$ cat src/rtl/alu_disp_pkg.sv
// Shared constants for the ALU result display: segment patterns, anode patterns, digit codes.
// Signed display is selected by defining ALU_DISP_SIGNED_EN.
package alu_disp_pkg;

  localparam int DIGIT_CYCLES_DEF = 100000;
  localparam int CNT_W            = 20;

  typedef enum logic [1:0] {
    DIG_ONES = 2'd0,
    DIG_TENS = 2'd1,
    DIG_SIGN = 2'd2,
    DIG_FXN  = 2'd3
  } digit_e;

  // Active-low cathodes, bit order {g,f,e,d,c,b,a}
  localparam logic [6:0] SEG_DIGIT [10] = '{
    7'b1000000, 7'b1111001, 7'b0100100, 7'b0110000, 7'b0011001,
    7'b0010010, 7'b0000010, 7'b1111000, 7'b0000000, 7'b0010000
  };
  localparam logic [6:0] SEG_MINUS = 7'b0111111;
  localparam logic [6:0] SEG_BLANK = 7'b1111111;

  localparam logic [3:0] CODE_MINUS = 4'd10;
  localparam logic [3:0] CODE_BLANK = 4'd15;

  localparam logic [3:0] AN_ONES = 4'b1110;
  localparam logic [3:0] AN_TENS = 4'b1101;
  localparam logic [3:0] AN_SIGN = 4'b1011;
  localparam logic [3:0] AN_FXN  = 4'b0111;

  function automatic logic [3:0] anode_for(digit_e d);
    logic [3:0] a;
    case (d)
      DIG_ONES: a = AN_ONES;
      DIG_TENS: a = AN_TENS;
      DIG_SIGN: a = AN_SIGN;
      default:  a = AN_FXN;
    endcase
    return a;
  endfunction

endpackage

$ cat src/rtl/alu_result_display_seg7_decoder.sv
// Combinational 7-segment decoder: codes 0..9 are digits, 10 is minus, anything else blank.
module seg7_decoder
  import alu_disp_pkg::*;
(
  input  logic [3:0] code_i,
  output logic [6:0] seg_o
);

  always_comb begin
    seg_o = SEG_BLANK;
    case (code_i)
      4'd0:       seg_o = SEG_DIGIT[0];
      4'd1:       seg_o = SEG_DIGIT[1];
      4'd2:       seg_o = SEG_DIGIT[2];
      4'd3:       seg_o = SEG_DIGIT[3];
      4'd4:       seg_o = SEG_DIGIT[4];
      4'd5:       seg_o = SEG_DIGIT[5];
      4'd6:       seg_o = SEG_DIGIT[6];
      4'd7:       seg_o = SEG_DIGIT[7];
      4'd8:       seg_o = SEG_DIGIT[8];
      4'd9:       seg_o = SEG_DIGIT[9];
      CODE_MINUS: seg_o = SEG_MINUS;
      default:    seg_o = SEG_BLANK;
    endcase
  end

endmodule

$ cat src/rtl/alu_result_display.sv
// Multiplexed 4-digit display of a captured 6-bit ALU result and its function code.
// Define ALU_DISP_SIGNED_EN to show the result as two's complement (-32..31).
module alu_result_display
  import alu_disp_pkg::*;
#(
  parameter int DIGIT_CYCLES = DIGIT_CYCLES_DEF
) (
  input  logic       clk,
  input  logic       rst,
  input  logic [5:0] X,
  input  logic [2:0] fxn,
  input  logic       load,
  output logic [6:0] seg,
  output logic [3:0] an,
  output logic       dp
);

  localparam logic [CNT_W-1:0] CNT_LAST = CNT_W'(DIGIT_CYCLES - 1);

  logic [CNT_W-1:0] cnt_q, cnt_d;
  digit_e           dig_q, dig_d;
  logic [5:0]       x_q, x_d;
  logic [2:0]       f_q, f_d;
  logic [6:0]       seg_q, seg_d;
  logic [3:0]       an_q, an_d;

  logic             neg;
  logic [5:0]       mag;
  logic [3:0]       tens, ones, code;

  always_comb begin
    x_d = x_q;
    f_d = f_q;
    if (load) begin
      x_d = X;
      f_d = fxn;
    end
  end

  always_comb begin
    cnt_d = cnt_q + CNT_W'(1);
    dig_d = dig_q;
    if (cnt_q == CNT_LAST) begin
      cnt_d = '0;
      dig_d = digit_e'(dig_q + 2'd1);
    end
  end

  // Magnitude of -32 is 100000, which still fits 6 bits unsigned
  always_comb begin
`ifdef ALU_DISP_SIGNED_EN
    neg = x_q[5];
    mag = neg ? (~x_q + 6'd1) : x_q;
`else
    neg = 1'b0;
    mag = x_q;
`endif
    tens = 4'(mag / 6'd10);
    ones = 4'(mag % 6'd10);
  end

  // seg and an are both computed from the upcoming digit so they switch on the same edge
  always_comb begin
    code = CODE_BLANK;
    case (dig_d)
      DIG_ONES: code = ones;
      DIG_TENS: code = (tens == 4'd0) ? CODE_BLANK : tens;
      DIG_SIGN: code = neg ? CODE_MINUS : CODE_BLANK;
      default:  code = {1'b0, f_q};
    endcase
    an_d = anode_for(dig_d);
  end

  seg7_decoder u_dec (
    .code_i (code),
    .seg_o  (seg_d)
  );

  always_ff @(posedge clk) begin
    if (rst) begin
      cnt_q <= '0;
      dig_q <= DIG_ONES;
      x_q   <= '0;
      f_q   <= '0;
      seg_q <= SEG_DIGIT[0];
      an_q  <= AN_ONES;
    end else begin
      cnt_q <= cnt_d;
      dig_q <= dig_d;
      x_q   <= x_d;
      f_q   <= f_d;
      seg_q <= seg_d;
      an_q  <= an_d;
    end
  end

  assign seg = seg_q;
  assign an  = an_q;
  assign dp  = 1'b1;

endmodule

$ cat config.mk
export PLATFORM = asap7
export DESIGN_NAME = alu_result_display
export DESIGN_NICKNAME = d
export VERILOG_FILES = /design/src/rtl/alu_disp_pkg.sv /design/src/rtl/alu_result_display_seg7_decoder.sv /design/src/rtl/alu_result_display.sv
export SDC_FILE = /design/constraint.sdc
export NUM_CORES = 1
export LEC_CHECK = 0
export ABC_AREA = 1
export BUFFER_PORTS_ARGS = -buffer_cell BUFx2_ASAP7_75t_R
export CORE_MARGIN = 2.5
export CORE_UTILIZATION = 55
export CORNER = TC
export DETAILED_ROUTE_END_ITERATION = 16
export GPL_ROUTABILITY_DRIVEN = 0
export PLACE_DENSITY = 0.75
export SETUP_SLACK_MARGIN = 2.0
export SYNTH_ARGS = -nofsm -noshare
export SYNTH_HDL_FRONTEND = slang
export SYNTH_HIERARCHICAL = 1
export SYNTH_MINIMUM_KEEP_SIZE = 0
export SYNTH_SLANG_ARGS = --single-unit
export TNS_END_PERCENT = 30
$ cat constraint.sdc
# times in ps, capacitances in fF
create_clock -name clk -period 520 [get_ports clk]
set_clock_uncertainty 15 [all_clocks]
set_input_delay 52 -clock clk [delete_from_list [all_inputs] [get_ports clk]]
set_output_delay 52 -clock clk [all_outputs]
set_load 5 [all_outputs]
==> results.py, run 1 <==
metrics = {
    "clock_tree": {
        "cts-resized-gates": 0,
        "cts_max_level": 2,
        "clock_latency_ps": 54,
        "clock_path_buffers": 2,
        "cts_tree": "done",
        "path_clk_slew_ps": 38,
        "cts_inserted_buffers": 5,
        "cts_root_buf": "BUFx2",
        "clock-sinks": 42,
    },
    "placement": {
        "hpwlAfterDp_um": 393,
        "dpl.cell_count": 361,
        "port_buffers": 22,
    },
    "synth": {
        "synth-simple-area-share_pct": 32.2,
        "ys.flop_type": "DFFHQNx1",
        "yosysUniqueCellTypes": 30,
        "synthAdderAreaFrac_pct": 0,
        "synthArstFlopShare_pct": 0,
        "postSynthCellCount": 289,
        "synth_top_area_share_pct": 34.9,
        "netlist_top_cells_area": "DFFHQNx1, NAND2x1, OA21x2, NOR2x1, INVx1",
        "ys_warn_count": 33,
        "synth-compound-area-share_pct": 18.9,
        "synth_comb_area_leader": "simple AND/OR/NAND/NOR gates",
        "syn_area_um2": 35.1,
        "synth-xor-area-share_pct": 5.07,
        "syn_avg_cell_area_um2": 0.121,
        "synth-seq-cells": 42,
        "yosysTopAreaCell": "DFFHQNx1",
        "yosysSeqAreaShare_pct": 34.9,
        "syn_nets": 301,
    },
    "worst_setup_path": {
        "r2r-start": "cnt_q[8]",
        "rrSetupSlack_ps": 73,
        "crit_family": "simple AND/OR/NAND/NOR gates",
        "critPathMaxStageDelay_ps": 69,
        "arrival_ps": 474,
        "r2r-end": "seg[2]",
        "end_kind": "flip-flop",
        "critical_path_buf_inv_count": 3,
        "reg2regPathDepth": 15,
        "cp.required_ps": 547,
        "criticalPathCategory": "flip-flop to flip-flop",
        "path_cells": "INVx3, NOR2x1, NAND2x1, NOR2x1, NAND3x2, XNOR2x2, NOR2x2, INVx2, NOR2x1, AOI21x1, NAND2x1, INVx2, NAND2x2, AND3x2, AND2x2",
        "crit_fanout": 7,
        "cp_common_cell": "NOR2x1",
        "crit_path_start_kind": "flip-flop",
        "cpMaxStageDelayCell": "DFFHQNx1",
    },
    "worst_hold_path": {
        "worstHoldPathCells": 2,
        "worstHoldStart": "fxn[0]",
        "hold_end": "f_q[0]",
        "worst_hold_path_type": "input pin to flip-flop",
    },
    "drt": {
        "dr_wl_m4_um": 44,
        "drt_iter0_drc": 45,
        "post_drt_wl_per_cell_um": 1.29,
        "via_per_inst": 5.58,
        "dr_wl_m3_um": 196,
        "m2Wirelength_um": 229,
        "via_count": 2091,
        "postRouteAntennaNets": 0,
        "drc": 0,
        "drt-total-wl_um": 485,
        "dr.pass1.iters": 2,
    },
    "status": {
        "status": "finished, final reports clean",
    },
    "die": {
        "dieArea_um2": 169,
        "num_rows": 28,
        "io_pins": 24,
        "die_w_um": 13.0,
        "initial_core_util_pct": 58.4,
        "core_um2": 60.0,
        "die_h_um": 13.0,
    },
    "layout": {
        "layout-drive-gt1-share_pct": 34.5,
        "final_cells": 375,
        "diodes": 0,
        "final_common_cell": "INVx1",
        "final_nets": 331,
        "layout-area-overhead-vs-synth_pct": 11.6,
        "fillers": 339,
        "layout_common_cells": "INVx1, DFFHQNx1, NAND2x1, BUFx2, NOR2x1",
    },
    "sta": {
        "rsz0062_at_grt": "no",
        "fmax_ghz": 2.24,
        "hold_viol": 0,
        "max_slew_margin_pct": 57.9,
        "slew_viol_final": 0,
        "period_needed_ps": 447,
        "min_period_over_period_pct": 86.0,
        "setup_viol": 0,
        "finalSetupTns_ps": 0,
        "worst_slew_pin_slew_ps": 135,
    },
    "grt": {
        "grt_pass1_wl_um": 843,
        "grtUsageTotal_pct": 3.77,
        "grt_pass1_vias": 1952,
        "gr-total-overflow": 0,
        "grt_max_degree": 21,
    },
    "power_and_ir_drop": {
        "p_leak_nw": 33.1,
        "power_mw": 0.228,
        "ir_drop_uv": 1450,
        "power_density_nw_per_um2": 5830,
    },
    "run": {
        "maxCapViolCount": 0,
    },
}
[cell usage after synthesis, types with 7 or more instances]
cell and instances:
NOR2x1 24, AOI21x1 12, OAI21x1 12, AO21x1 10, NAND3x1 7, XOR2x2 7
DFFHQNx1 42, OA21x2 21, AND2x2 16, AND3x1 16, NAND2x1 34, NOR2x2 7
INVx1 47
[per-layer routing]
| layer | track usage [%] | share of wire, % | up-vias |
|---|---|---|---|
| M1 | - | - | 953 |
| M2 | 9.41 | 47 | 1073 |
| M3 | 6.02 | 40 | 55 |
| M4 | 1.84 | 9.1 | 10 |
| M5 | 1.29 | 3.1 | 0 |
| M6 | 0 | 0 | 0 |
| M7 | 0 | 0 | - |
[worst max-delay path by stage]
stage                         from     end  slack, ps  depth (start not counted)
final                     cnt_q[8]  seg[2]         73                         15
after global routing      cnt_q[8]  seg[2]         53                         15
after CTS                 cnt_q[8]  seg[2]         71                         15
after detailed placement  cnt_q[0]  seg[2]         71                         14
after global placement    cnt_q[0]  seg[2]         79                         14
after floorplan           cnt_q[0]  seg[2]         96                         14
[worst register-to-register path, delay by kind of cell (launching register included)]
family	cells	stage delay, ps
simple gates	10	231
flops	1	69
buf+inv	3	56
xor+xnor	1	55
compound gates	1	12
[sequential cells by signal, indices dropped and copies added, names as in the netlist]
register and flops:
cnt_q 20, seg 7, mag 6, an 4, f_q 3, dig_q 2
[cell families (layout without fill, tap and decap cells)]
kind of cell	count (synthesis)	in the layout
other	1	1
AO/OA/AOI/OAI	61	61
flip-flops	42	42
XOR/XNOR	11	11
buffers and inverters	62	92
AND/OR/NAND/NOR	112	112
[timing repair]
item                      in CTS  in global routing
hold endpoints to repair       7                  0
setup buffers                  0                  0
hold buffers                   7                  0
[metrics by stage]
stage	setup WS [ps]	instance area, um^2	util (%)	hold WS, ps
floorplan	95.7	35.1	-	34.4
finish	73.0	39.1	65.2	7.63
global placement	79.1	37.8	63.1	51.5
CTS	71.4	39.1	65.2	5.73
global route	52.6	39.1	65.2	3.01
detailed placement	71.3	37.8	63.1	52.9
[power breakdown]
group	switching [mW]	internal, mW	total (mW)
Sequential	0.00303	0.103	0.106
Clock	0.0296	0.0259	0.0555
Combinational	0.0374	0.0286	0.0661
[layout make-up]
class / instances / area (um^2) / share of cell area (%)
clock buffer: 7 / 0.773 / 1.97
inverter: 56 / 2.62 / 6.71
multi-input combinational: 184 / 19.7 / 50.3
sequential: 42 / 12.2 / 31.3
tap: 56 / 1.63 / 4.17
tie: 1 / 0.0437 / 0.112
timing repair buffer: 29 / 2.11 / 5.40
Power figures use the tool's default switching activity.
==> run 2, diff against run 1 <==
--- a/config.mk
+++ b/config.mk
@@ -13,6 +13,7 @@
 export DETAILED_ROUTE_END_ITERATION = 16
 export GPL_ROUTABILITY_DRIVEN = 0
 export PLACE_DENSITY = 0.75
+export REMOVE_ABC_BUFFERS = 1
 export SETUP_SLACK_MARGIN = 2.0
 export SYNTH_ARGS = -nofsm -noshare
 export SYNTH_HDL_FRONTEND = slang
==> results.py, run 2 (synthesis results as in run 1) <==
metrics = {
    "sta": {
        "max_slew_margin_pct": 57.9,
        "slew_viol_final": 0,
        "finalSetupTns_ps": 0,
        "min_period_over_period_pct": 86.4,
        "setup_viol": 0,
        "worst_slew_pin_slew_ps": 135,
        "rsz0062_at_grt": "no",
        "hold_viol": 0,
        "fmax_ghz": 2.23,
        "period_needed_ps": 449,
    },
    "clock_tree": {
        "clock_path_buffers": 2,
        "cts_inserted_buffers": 5,
        "clock_latency_ps": 55,
        "clock-sinks": 42,
        "path_clk_slew_ps": 41,
        "cts_max_level": 2,
        "cts_root_buf": "BUFx2",
        "cts-resized-gates": 0,
        "cts_tree": "done",
    },
    "worst_hold_path": {
        "worst_hold_path_type": "input pin to flip-flop",
        "worstHoldStart": "X[0]",
    },
    "worst_setup_path": {
        "cp_common_cell": "NOR2x1",
        "r2r-end": "seg[2]",
        "cp.required_ps": 547,
        "crit_start": "cnt_q[8]",
        "criticalPathCategory": "flip-flop to flip-flop",
        "rrSetupSlack_ps": 71,
        "crit_fanout": 7,
        "arrival_ps": 476,
        "end_kind": "flip-flop",
        "cp-endpoint": "seg[2]",
        "crit_path_start_kind": "flip-flop",
        "critPathMaxStageDelay_ps": 70,
        "reg2regPathDepth": 15,
        "path_cells": "INVx3, NOR2x1, NAND2x1, NOR2x1, NAND3x2, XNOR2x2, NOR2x2, INVx2, NOR2x1, AOI21x1, NAND2x1, INVx2, NAND2x2, AND3x2, AND2x2",
        "r2r-start": "cnt_q[8]",
        "cpMaxStageDelayCell": "DFFHQNx1",
    },
    "grt": {
        "grt_pass1_vias": 1949,
        "gr-total-overflow": 0,
        "grt_pass1_wl_um": 834,
        "grtUsageTotal_pct": 3.70,
        "grt_max_degree": 21,
    },
    "layout": {
        "fillers": 342,
        "largest_reg_flops": 20,
        "fin_util_pct": 65.0,
        "layout-drive-gt1-share_pct": 34.7,
        "layout_common_cells": "INVx1, DFFHQNx1, NAND2x1, BUFx2, NOR2x1",
        "seq_area_um2": 12.2,
        "diodes": 0,
        "multi_input_area_um2": 19.7,
        "final_cells": 376,
        "largest-register": "cnt_q",
        "layout-area-overhead-vs-synth_pct": 11.2,
        "final_common_cell": "INVx1",
        "final_nets": 331,
    },
    "die": {
        "initial_core_util_pct": 58.4,
        "num_rows": 28,
        "dieArea_um2": 169,
        "io_pins": 24,
        "die_w_um": 13.0,
        "core_um2": 60.0,
        "die_h_um": 13.0,
    },
    "placement": {
        "hpwlAfterDp_um": 396,
        "dpl.cell_count": 361,
        "port_buffers": 22,
    },
    "drt": {
        "post_drt_wl_per_cell_um": 1.28,
        "via_count": 2081,
        "via_per_inst": 5.53,
        "drt_iter0_drc": 71,
        "postRouteAntennaNets": 0,
        "drc": 0,
        "drt-total-wl_um": 483,
        "dr.pass1.iters": 3,
    },
    "power_and_ir_drop": {
        "p_sw_mw": 0.0722,
        "p_clk_share_pct": 21.3,
        "swShare_pct": 32.9,
        "power_density_nw_per_um2": 5620,
        "p_leak_nw": 32.8,
        "comb_power_share_pct": 30.2,
        "seq_power_share_pct": 48.5,
        "ir_drop_uv": 1630,
        "p_int_mw": 0.147,
        "power_mw": 0.219,
    },
    "status": {
        "status": "finished, final reports clean",
    },
    "run": {
        "maxCapViolCount": 0,
    },
}
## run 2: worst min-delay path by stage
stage                     endpoint  slack [ps]  cells after the start
after floorplan              an[0]          34                      1
after global placement    cnt_q[2]          52                      2
after detailed placement  cnt_q[2]          53                      2
after CTS                   mag[0]           6                      2
after global routing        mag[0]           4                      2
final                       mag[0]           7                      2
## run 2: layout make-up
| type | instances | area share [%] |
|---|---|---|
| multi-input cells | 184 | 50.5 |
| flip-flops and latches | 42 | 31.4 |
| inverters | 56 | 6.73 |
| repair buffers | 29 | 5.42 |
| well taps | 56 | 4.19 |
| clock buffers | 6 | 1.23 |
| clock inverters | 2 | 0.374 |
| tie cells | 1 | 0.112 |
## run 2: routing by layer
metal	track usage [%]	vias up	wire, um
M3	6.38	48	202
M4	1.84	7	40
M7	0	-	0
M5	0.801	0	9
M6	0	0	0
M1	-	955	-
M2	9.08	1071	232
## run 2: stage by stage
stage,setup WS (ps),hold WS (ps),area (um^2)
2_1_floorplan,92.2,34.4,34.6
3_3_place_gp,79.3,51.7,37.8
3_5_place_dp,71.7,53.1,37.8
4_1_cts,69.8,6.16,39.0
5_1_grt,47.6,3.93,39.0
6_report,70.6,7.13,39.0
## run 2: what timing repair did
| action | CTS | global route |
|---|---|---|
| hold endpoints to repair | 7 | 0 |
| setup buffers | 0 | 0 |
| endpoints found under the setup margin | 0 | 0 |
| hold buffers | 7 | 0 |
## run 2: power groups by stage
stage / logic [mW] / clock network, mW / registers [mW]
after floorplan: 0.0561 / 0 / 0.111
after global placement: 0.0655 / 0 / 0.111
after detailed placement: 0.0661 / 0 / 0.111
after CTS: 0.0670 / 0.0479 / 0.106
after global routing: 0.0698 / 0.0505 / 0.107
final: 0.0662 / 0.0466 / 0.106
## run 2: worst max-delay path, delay by kind of cell (launching register included)
family	cells	cell delay (ps)
xor gates and xnor gates	1	53
AOI/OAI and AO/OA	1	11
buffers and inverters	3	55
DFF	1	70
and+or+nand+nor	10	229
